## config.mk

```make
export PLATFORM = ihp-sg13g2
export DESIGN_NAME = licznik_synchr_updown
export DESIGN_NICKNAME = d
export VERILOG_FILES = /design/src/rtl/licznik_synchr_updown.sv
export SDC_FILE = /design/constraint.sdc
export NUM_CORES = 1
export LEC_CHECK = 0
export BUFFER_PORTS_ARGS = -buffer_cell sg13g2_buf_2
export CAP_MARGIN = 5
export CORE_AREA = 18 18 81 84
export DETAILED_ROUTE_END_ITERATION = 10
export DIE_AREA = 0 0 99 102
export GPL_TIMING_DRIVEN = 0
export PLACE_DENSITY = 0.41
export SLEW_MARGIN = 20
export SYNTH_ARGS = -nofsm -noshare
export SYNTH_HDL_FRONTEND = slang
export SYNTH_SLANG_ARGS = --single-unit
```

## constraint.sdc

```tcl
create_clock -name clk -period 0.85 [get_ports clk]
set_clock_uncertainty 0.1 [all_clocks]
set_input_delay 0.0425 -clock clk [delete_from_list [all_inputs] [get_ports clk]]
set_output_delay 0.0425 -clock clk [all_outputs]
set_load 0.02 [all_outputs]
```

## src/rtl/licznik_synchr_updown.sv

```systemverilog
// Synchronous modulo-MODULO up/down counter with clamped parallel load, cascade tc and wrap pulse.
// Latency: q and wrap update one clk edge after the inputs are sampled; tc is combinational from en/up/q.
// Backpressure: none; the counter accepts a new command on every rising edge.
//
// Ports:
//   clk   - single clock, all state changes on the rising edge
//   reset - synchronous active-high reset (q <= 0, wrap <= 0), highest priority
//   en    - count enable, one step per edge while high
//   up    - direction, 1 = up, 0 = down; used on the same edge it is sampled
//   load  - synchronous parallel load, beats en; d above MODULO-1 is clamped
//   d     - parallel load value
//   q     - registered count, always within 0..MODULO-1
//   tc    - terminal count for cascading: en & next step wraps
//   wrap  - registered one-cycle pulse after each count-driven wrap-around
module licznik_synchr_updown #(
   parameter int WIDTH  = 4,
   parameter int MODULO = 16
) (
   input  logic             clk,
   input  logic             reset,
   input  logic             en,
   input  logic             up,
   input  logic             load,
   input  logic [WIDTH-1:0] d,
   output logic [WIDTH-1:0] q,
   output logic             tc,
   output logic             wrap
);

   // Largest legal count value; MODULO may equal 2^WIDTH, so subtract in int first.
   localparam logic [WIDTH-1:0] MAX_VAL = WIDTH'(MODULO - 1);
   localparam logic [WIDTH-1:0] ONE     = WIDTH'(1);

   logic             at_max;
   logic             at_zero;
   logic [WIDTH-1:0] d_clamped;
   logic [WIDTH-1:0] q_next;
   logic             wrap_next;

   assign at_max    = (q == MAX_VAL);
   assign at_zero   = (q == '0);
   assign d_clamped = (d > MAX_VAL) ? MAX_VAL : d;

   // Cascade output deliberately ignores load and reset so a downstream stage
   // sees the counting condition only.
   assign tc = en & ((up & at_max) | (~up & at_zero));

   // Next-state: load beats count; a load never produces a wrap pulse, even
   // when it lands on the terminal value.
   always_comb begin
      q_next    = q;
      wrap_next = 1'b0;
      if (load) begin
         q_next = d_clamped;
      end else if (en) begin
         if (up) begin
            if (at_max) begin
               q_next    = '0;
               wrap_next = 1'b1;
            end else begin
               q_next = q + ONE;
            end
         end else begin
            if (at_zero) begin
               q_next    = MAX_VAL;
               wrap_next = 1'b1;
            end else begin
               q_next = q - ONE;
            end
         end
      end
   end

   // All bits of q and the wrap flag update together on one edge; reset also
   // discards any wrap that would otherwise have been flagged.
   always_ff @(posedge clk) begin
      if (reset) begin
         q    <= '0;
         wrap <= 1'b0;
      end else begin
         q    <= q_next;
         wrap <= wrap_next;
      end
   end

endmodule
```

======== Yosys cells after proc, flatten, opt, wreduce, memory -nomap -nowiden ========
Index checks and enable logic that the tools add are counted.
W data, S select, Z words.
operators by class
  reduce and logical (&&, ||, !) cells .... 3
  bitwise operators ....................... 6
  $add $sub $neg .......................... 2
  eq/ne operators ......................... 1
  muxes and demuxes ....................... 8
operators by type and width
  cell                   count
  $mux W4                5
  $add A4 B1 Y4 const B  1
  $eq A4 B4 Y1 const B   1
  $logic_not A4 Y1       1
  $sub A4 B1 Y4 const B  1
  $and A1 B1 Y1          3
  $mux W1                3
  $reduce_or A3 Y1       1
  $not A1 Y1             2
  $reduce_bool A2 Y1     1
  $or A1 B1 Y1           1
word-level totals
  register bits ........................... 5
  word-level logic and storage cells ...... 22
  input port bits ......................... 9

======== Depth between registers and ports, before layout ========
Gate-level depths: netlist of run 1.
  depth after elaboration ................. 5
  gate-level depth with buffers ........... 4

======== Worst setup path before layout of run 1 ========
OpenSTA, ideal clock, no wires.
  path kind ............................... register to register
  start point ............................. reg q[0]
  end point ............................... reg wrap
  arrival ................................. 827 ps
  data required time ...................... 632 ps
  cell stages (with the launch flop) ...... 5
  buffers on the path ..................... 0
  slack ................................... -195 ps
  path through ............................ dfrbpq_1 > and4_1 > mux2_1 > and2_2 > and3_1
on the way
  longest elaborated chain between the ends .. 3
  elaborated cells between the ends (all ways) .. 5
  classes of those cells .................. eq/ne: 1; mux: 3; reduce/logical: 1
RTL lines
  item                                                     line    text
  start: declaration                                       25      output logic [WIDTH-1:0] q,
  start signal: assignment                                 81      q <= q_next;
  $eq A4 B4 Y1 / $logic_not A4 Y1 (equally long branches)  40, 41
  $mux W1, on equally long branches                        57, 64
  $mux W1 (*)                                              56      if (up) begin
  end signal: assignment                                   82      wrap <= wrap_next;
  end: declaration                                         27      output logic wrap
Mark *: on every way between the ends. The rest lies on a longest branch, timed or not.
A chain may end at the register's enable or synchronous reset.

======== Worst setup path after layout of run 1 ========
  start point ............................. reg q[1]
  end point ............................... out tc
on the way
  longest elaborated chain between the ends .. 4
  elaborated cells between the ends (all ways) .. 6
  classes of those cells .................. eq/ne: 1; bitwise: 4; reduce/logical: 1
RTL lines
  item                                                     line    text
  $eq A4 B4 Y1 / $logic_not A4 Y1 (equally long branches)  40, 41
  $and A1 B1 Y1                                            46      assign tc = en & ((up & at_max) | (~up & at_zero));
  $or A1 B1 Y1 (*)                                         46
  $and A1 B1 Y1 (*)                                        46
  end: declaration                                         26      output logic tc,
Marked as above.

==> metrics.cfg, run 1 <==
[status]
run_status = complete, but fails checks
failed_checks = negative setup slack

[cells_and_area]
final_area_um2 = 914
final_net_count = 78
layout-drive-gt1-share_pct = 38.2
antennaDiodeCount = 0
syn_to_final_growth_pct = 65.8

[grt]
grt_start_max_net_pins = 8
antenna_found_initial = 0
grt.overflow.total = 0
grt_pass1_wl_um = 2110
first_global_vias = 336
global_router_s_overall_resource_usage_pct = 2.00

[worst_setup_path]
critPathLaunchType = register
cp_slowest_cell = sg13g2_dfrbpq_2
timing.critical_path.arrival_ps = 820
timing.critical_path.cells = nor4_2, mux2_1, and2_2, buf_8
critPathMaxStageDelay_ps = 200
path_max_fanout = 4
critical_path_required_ps = 710
cp.buffers_inverters = 1
worstSetupPathType = register to output pin
timing.critical_path.to_type = output pin
path_delay_family = simple AND/OR/NAND/NOR gates

[floorplanning]
floorplan.die_area_um2 = 10100
coreArea_um2 = 4010
placementRows = 17
io_pins = 15
start_util_pct = 13.8
nWellTaps = 0
chipWidth_um = 99
die_h_um = 102

[min_path]
holdCritPathClass = input pin to register

[placed_design]
placedInstanceArea_um2 = 713
io_buffers = 14
hpwl_um = 1010
routabilityCongestion = 0.470

[yosys]
yosys.cell_types.count = 14
synth.yosys.seq_area_share_pct = 44.4
post-synth-top-area-fraction_pct = 44.4
ys_warn_count = 1
post_syn_area_um2 = 552
synthTopCellsByArea = sg13g2_dfrbpq_1, sg13g2_a21oi_1, sg13g2_o21ai_1
synth-seq-cells = 5
count_of_mapped_cells_out_of_synthesis = 34
yosysTopAreaCell = sg13g2_dfrbpq_1
postSynthAreaPerCell_um2 = 16.2

[run]
cap_violations = 0

[route]
drt-pass1-iter-count = 3
wl_per_cell_um = 19.0
routed-via-count = 309
finalWirelength_um = 1290
number_of_drc_violations_after_detailed_routing = 0
first_iter_violations = 9
via_per_inst = 4.54
final_antenna_net_count = 0

[clocking]
clk_root_buffer_cell = sg13g2_buf_2
cts_buffer_depth = 2
cts_tree = built
clkSinkCount = 5
cts_htree_levels = 1
clk-insertion-delay-late_ps = 140
tritoncts.num_buffers = 3
cts.reportedPaths.clkPinSlew_ps = 40

[sta]
finalSetupViolations = 5
final_worst_setup_slack_ps = -116
finalCritPeriodShare_pct = 114
timing.slew.headroom_pct = 94.8
max_slew.worst_pin.slew_ps = 131
final.setup.tns_ps = -422
pins_over_their_fanout_limit = 0
final_max_slew_viol_count = 0
grt_setup_unrepaired = yes
period_minus_slack_ps = 966
max_freq_mhz = 1040
report.final.hold_viol_count = 0

[pwr]
ir_drop_mv = 2.57
p_leak_nw = 199
fin_total_pwr_mw = 0.607
power.density_cell_area_nw_per_um2 = 664

-- worst paths after layout --
check	from	end	slack, ps	cells past startpoint
setup reg to reg	q[0]	q[1]	-90	6
setup / recovery	q[1]	tc	-120	4
hold / removal	d[2]	q[2]	20	3
hold reg to reg	q[3]	q[3]	280	2
-- stage by stage --
| stage | setup WS, ps | utilization (%) | instances | hold WS, ps |
|---|---|---|---|---|
| after floorplan | -121 | - | 38 | -4.82 |
| after global placement | -88.7 | 17.8 | 52 | 75.5 |
| after detailed placement | -84.3 | 17.8 | 52 | 79.2 |
| after CTS | -115 | 21.7 | 65 | 12.2 |
| after global routing | -178 | 22.8 | 68 | 15.2 |
| final | -116 | 22.8 | 68 | 16.2 |
-- routing by layer --
metal | up-vias | routed length, um | global-route usage, % | part of all wire [%]
Metal1 | 184 | - | - | -
Metal2 | 125 | 775 | 5.69 | 60
Metal3 | 0 | 515 | 2.64 | 40
Metal4 | 0 | 0 | 0 | 0
Metal5 | - | 0 | 0 | 0
-- registers in the layout (all words and copies together) (netlist names) --
register  cells
q             4
wrap          1
-- Yosys cell counts, drive strengths merged --
cell	number
inv	3
tiehi	1
nor4	1
and4	1
o21ai	5
mux2	1
xnor2	1
and3	3
and2	1
dfrbpq	5
nand2	3
nor3	1
xor2	3
a21oi	5
-- placed cells by master (no fill, tap or decap), drive strengths merged, types with 3 or more instances in the layout --
master,synthesis,final
buf,0,24
a21oi,5,5
o21ai,5,5
dlygate4sd3,0,5
tiehi,1,5
dfrbpq,5,5
inv,3,4
nand2,3,3
xor2,3,3
and3,3,3
-- power breakdown --
| part | switching [mW] | internal (mW) |
|---|---|---|
| logic | 0.0552 | 0.0709 |
| clock network | 0.0605 | 0.0727 |
| registers | 0.00863 | 0.339 |
-- repair_timing --
item / CTS / global route
setup endpoints to repair: 5 / 6
gates resized for setup: 1 / 5
hold buffers: 5 / 0
pin swaps: 1 / 10
setup buffers: 4 / 4
endpoints found under the hold margin: 3 / 0
-- logic make-up after synthesis --
logic type      after synthesis  synth area share [%]
other cells                   1                  1.32
xor+xnor                      4                  10.5
flops                         5                  44.4
simple gates                 10                  21.1
buf+inv                       3                  2.96
compound gates               10                  16.4
mux                           1                  3.29
-- cell type report --
cell class,instances,area (um^2)
inverter,3,18.1
tie,5,36.3
clock buffer,3,27.2
timing repair buffer,26,294
sequential,5,250
fill,287,3100
clock inverter,1,5.44
multi-input combinational,25,283
-- worst reg2reg max path: stages, from the launching register on --
cell and delay [ps]:
sg13g2_dfrbpq_2 200, sg13g2_buf_2 80, sg13g2_buf_8 70, sg13g2_xnor2_1 90, sg13g2_and3_1 140, sg13g2_o21ai_1 60
sg13g2_a21oi_1 70
Note: power is estimated with default switching activity, not from simulation.
==> run 2: changes to the inputs <==
Settings changed: ABC_AREA set to 1, PLACE_DENSITY 0.41 to 0.44.
==> metrics.cfg, run 2 <==
[cells_and_area]
layout.cells.most_common = sg13g2_buf_2
top_regs = q (4), wrap (1)
final_area_um2 = 918
number_of_flip_flops_under_the_largest_register_name = 4
fillers = 297
layout.core_utilization_pct = 22.9
syn_to_final_growth_pct = 55.7
final_net_count = 89
final_cell_mix = sg13g2_buf_2, sg13g2_buf_1, sg13g2_nand2_1
antennaDiodeCount = 0
registers.top_by_ff_count = q
layout-drive-gt1-share_pct = 36.7

[route]
number_of_drc_violations_after_detailed_routing = 0
via_per_inst = 5.19
topRoutingLayerUsed = Metal4
first_iter_violations = 20
final_antenna_net_count = 0
drt-pass1-iter-count = 2
metal3_wirelength_um = 642
wl_per_cell_um = 19.6
routed-via-count = 410
route.metal4.wl_um = 10
finalWirelength_um = 1550
metal2Wirelength_um = 893

[sta]
final_worst_setup_slack_ps = -113
period_minus_slack_ps = 963
pins_over_their_fanout_limit = 0
finalCritPeriodShare_pct = 113
grt_setup_unrepaired = yes
max_slew.worst_pin.slew_ps = 147
finalSetupViolations = 4
report.final.hold_viol_count = 0
timing.slew.headroom_pct = 94.1
max_freq_mhz = 1040
final_max_slew_viol_count = 0

[yosys]
yosys.cell_types.count = 16
postSynthAreaPerCell_um2 = 12.8
ys_warn_count = 1
post-synth-top-area-fraction_pct = 41.5
post_syn_area_um2 = 590
synthTopCellsByCount = sg13g2_nand2_1, sg13g2_a21oi_1, sg13g2_dfrbpq_1, sg13g2_inv_1
yosysTopAreaCell = sg13g2_dfrbpq_1
count_of_mapped_cells_out_of_synthesis = 46
synth-seq-cells = 5
yosysMostFrequentCell = sg13g2_nand2_1
synth.yosys.seq_area_share_pct = 41.5
synthTopCellsByArea = sg13g2_dfrbpq_1, sg13g2_nand2_1, sg13g2_a21oi_1
synth_top_flop_cell = sg13g2_dfrbpq_1

[grt]
grt_start_max_net_pins = 8
antenna_found_initial = 0
grt.overflow.total = 0
first_global_vias = 399
grt_pass1_wl_um = 2520
global_router_s_overall_resource_usage_pct = 2.29

[clocking]
tritoncts.num_buffers = 3
clkSinkCount = 5
clk-insertion-delay-late_ps = 140
cts_buffer_depth = 2
clk_root_buffer_cell = sg13g2_buf_2
cts_tree = built
cts.reportedPaths.clkPinSlew_ps = 40
cts_htree_levels = 1

[worst_setup_path]
timing.critical_path.cells = nand2_2, nor2_2, nand2_2, nand2_2, nand3_1, inv_2, buf_8
cp_common_cell = sg13g2_nand2_2
path_delay_family = simple AND/OR/NAND/NOR gates
path_max_fanout = 3
critical_path_required_ps = 710
critPathMaxStageDelay_ps = 200
timing.critical_path.to_type = output pin
cp_slowest_cell = sg13g2_dfrbpq_2
cp.buffers_inverters = 2
critPathLaunchType = register
timing.critical_path.arrival_ps = 820
worstSetupPathType = register to output pin

[placed_design]
placedInstanceArea_um2 = 753
routabilityCongestion = 0.490
io_buffers = 14
hpwl_um = 1200

[status]
failed_checks = negative setup slack
run_status = complete, but fails checks

[pwr]
fin_total_pwr_mw = 0.608
p_leak_nw = 195
ir_drop_mv = 3.75
net-switching-power_mw = 0.139
power.share.combinational_pct = 20.0
power_report.internal_total_mw = 0.469
clkPwrFrac_pct = 22.8
power.share.sequential_pct = 57.2
power.density_cell_area_nw_per_um2 = 663
switching_share_pct = 22.9

[floorplanning]
coreArea_um2 = 4010
floorplan.die_area_um2 = 10100
nWellTaps = 0
io_pins = 15
die_h_um = 102
placementRows = 17
chipWidth_um = 99
start_util_pct = 14.7

[run]
cap_violations = 0

[min_path]
holdCritPathClass = input pin to register

[run 2: changes by cell type after synthesis, moves of 2 or more]
cell            previous run  this run
sg13g2_nand3_1             0         4
sg13g2_a22oi_1             0         3
sg13g2_and3_1              3         0
sg13g2_nor2_2              0         2
sg13g2_xor2_1              3         0
sg13g2_o21ai_1             5         1
sg13g2_nand2_1             3        10
sg13g2_nor2_1              0         4
sg13g2_inv_1               3         5
[run 2: logic make-up after synthesis]
| group | after synthesis | synth area share, % |
|---|---|---|
| AND/OR/NAND/NOR | 25 | 36.6 |
| AO/OA/AOI/OAI | 9 | 14.8 |
| buffers and inverters | 6 | 5.85 |
| flip-flops | 5 | 41.5 |
| other | 1 | 1.23 |
[run 2: stage by stage]
stage	cells	hold WS (ps)	setup WS (ps)	setup TNS, ps
detailed placement	64	110	-98.9	-232
global placement	64	107	-90.8	-204
finish	79	31.8	-113	-286
global route	79	27.6	-185	-665
CTS	77	23.1	-127	-329
floorplan	50	-4.82	-30.9	-30.9
[run 2: area by class of cell]
class / instances / area (um^2) / share of cell area (%)
Clock buffer: 3 / 27.2 / 2.96
Clock inverter: 1 / 5.44 / 0.593
Inverter: 6 / 36.3 / 3.95
Multi-Input combinational cell: 34 / 314 / 34.2
Sequential cell: 5 / 250 / 27.3
Tie cell: 5 / 36.3 / 3.95
Timing Repair Buffer: 25 / 249 / 27.1
[run 2: power groups by stage]
stage	Clock [mW]	Sequential, mW	Combinational (mW)
2_1_floorplan	0	0.358	0.0449
3_3_place_gp	0	0.352	0.0923
3_5_place_dp	0	0.352	0.0933
4_1_cts	0.144	0.346	0.113
5_1_grt	0.163	0.349	0.136
6_report	0.139	0.348	0.122
[run 2: metal layers]
layer / global-route usage [%] / vias up
Metal4: 0 / 0
Metal2: 6.02 / 189
Metal5: 0 / -
Metal3: 3.42 / 4
Metal1: - / 217
[run 2: what timing repair did]
| action | in CTS | in global routing |
|---|---|---|
| setup buffers | 6 | 5 |
| endpoints found under the setup margin | 4 | 5 |
| hold endpoints to repair | 5 | 0 |
| pin swaps | 4 | 5 |
| hold buffers | 3 | 0 |
| gates resized for setup | 0 | 5 |
[run 2: path summary, 6_finish.rpt]
path,cells past startpoint,end,from,slack [ps]
worst min-delay path,3,q[2],d[2],30
worst max-delay path,7,tc,q[1],-110
worst min register to register,2,q[2],q[2],290
worst max register to register,7,wrap,q[1],-90
[run 2: worst reg2reg max path, delay by kind of cell (launching register included)]
family,cells,stage delay (ps)
and+or+nand+nor,6,390
buffers and inverters,1,110
DFF,1,200
==> run 3: changes to the inputs <==
Settings changed: CTS_BUF_LIST set to sg13g2_buf_4 sg13g2_buf_8 sg13g2_buf_16.
==> metrics.cfg, run 3 (synthesized netlist as in run 2, its figures left out) <==
[status]
run_status = complete, but fails checks
failed_checks = negative setup slack

[clocking]
tritoncts.num_buffers = 3
clkSinkCount = 5
cts.reportedPaths.clkPinSlew_ps = 30
clk-insertion-delay-late_ps = 160
cts_buffer_depth = 2
cts_htree_levels = 1
cts_tree = built
clk_root_buffer_cell = sg13g2_buf_4

[route]
drt-pass1-iter-count = 4
via_per_inst = 5.16
wl_per_cell_um = 20.5
number_of_drc_violations_after_detailed_routing = 0
final_antenna_net_count = 0
routed-via-count = 408
finalWirelength_um = 1620
first_iter_violations = 27

[cells_and_area]
number_of_flip_flops_under_the_largest_register_name = 4
antennaDiodeCount = 0
layout-drive-gt1-share_pct = 36.7
fillers = 295
top_regs = q (4), wrap (1)
registers.top_by_ff_count = q
layout.core_utilization_pct = 23.3
instances_no_fill = 79
final_cell_mix = sg13g2_buf_2, sg13g2_nand2_1, sg13g2_buf_1
final_net_count = 89
layout.cells.most_common = sg13g2_buf_2
syn_to_final_growth_pct = 58.5

[floorplanning]
die_h_um = 102
nWellTaps = 0
floorplan.die_area_um2 = 10100
io_pins = 15
coreArea_um2 = 4010
chipWidth_um = 99
start_util_pct = 14.7
placementRows = 17

[sta]
finalCritPeriodShare_pct = 116
timing.slew.headroom_pct = 94.0
max_freq_mhz = 1020
period_minus_slack_ps = 983
pins_over_their_fanout_limit = 0
final.setup.tns_ps = -294
final_worst_setup_slack_ps = -133
max_slew.worst_pin.slew_ps = 150
final_max_slew_viol_count = 0
report.final.hold_viol_count = 0
finalSetupViolations = 5
grt_setup_unrepaired = yes

[worst_setup_path]
timing.critical_path.cells = nand2_2, nor2_2, nand2_2, nand2_2, nand3_1, inv_1, buf_8
r2r_setup_slack_ps = -70
path_max_fanout = 3
timing.critical_path.to_type = output pin
timing.critical_path.arrival_ps = 840
cp_slowest_cell = sg13g2_dfrbpq_2
critical_path_required_ps = 710
critPathLaunchType = register
critPathMaxStageDelay_ps = 200
cp_common_cell = sg13g2_nand2_2
worstSetupPathType = register to output pin

[grt]
grt_start_max_net_pins = 8
first_global_vias = 394
antenna_found_initial = 0
grt.overflow.total = 0
global_router_s_overall_resource_usage_pct = 2.32
grt_pass1_wl_um = 2560

[placed_design]
routabilityCongestion = 0.490
io_buffers = 14
numPlacedInstances = 64
hpwl_um = 1200

[run]
cap_violations = 0

[pwr]
p_leak_nw = 194
fin_total_pwr_mw = 0.674
ir_drop_mv = 5.11
power.density_cell_area_nw_per_um2 = 722

[min_path]
holdCritPathClass = input pin to register

## run 3: cell types whose count changed in the layout (fill, tap and decap cells not counted)
cell          before  now
sg13g2_buf_1       8    7
sg13g2_buf_2      16   14
sg13g2_buf_4       0    3
sg13g2_inv_1       5    6
sg13g2_inv_2       2    1
## run 3: area by class of cell
class | instances | area (um^2) | share of cell area (%)
inverters | 6 | 34.5 | 3.69
repair buffers | 25 | 250 | 26.8
flip-flops and latches | 5 | 250 | 26.8
clock buffers | 3 | 43.5 | 4.66
clock inverters | 1 | 5.44 | 0.583
tie cells | 5 | 36.3 | 3.88
multi-input cells | 34 | 314 | 33.6
## run 3: power breakdown
| group | internal, mW | switching (mW) |
|---|---|---|
| clock | 0.132 | 0.0710 |
| sequential | 0.339 | 0.0102 |
| combinational | 0.0587 | 0.0635 |
## run 3: worst paths after layout
check,to,depth (start not counted),start
worst min register to register,q[2],2,q[2]
worst min-delay path,q[2],3,d[2]
worst max register to register,wrap,7,q[1]
worst max-delay path,tc,7,q[1]
## run 3: through the flow
stage	setup slack (ps)	hold slack [ps]	area, um^2
after floorplan	-30.9	-4.82	626
after detailed placement	-98.9	110	753
after global placement	-90.8	107	753
after CTS	-135	11.9	894
final	-133	11.3	934
after global routing	-184	23.6	934
## run 3: timing repair
item	in CTS	in global routing
cloned	0	0
setup buffers	6	3
hold buffers	3	0
setup endpoints to repair	4	5
resized for setup	0	5
pin swaps	4	7
hold endpoints to repair	5	0
## run 3: worst max-delay path, delay by kind of cell (launching register included)
family	cells	cell delay (ps)
buffers and inverters	2	150
and+or+nand+nor	5	340
DFF	1	200
## run 3: layer usage
metal	wire, um	global-route usage [%]
Metal2	937	6.25
Metal3	654	3.31
Metal4	23	0
Metal5	0	0
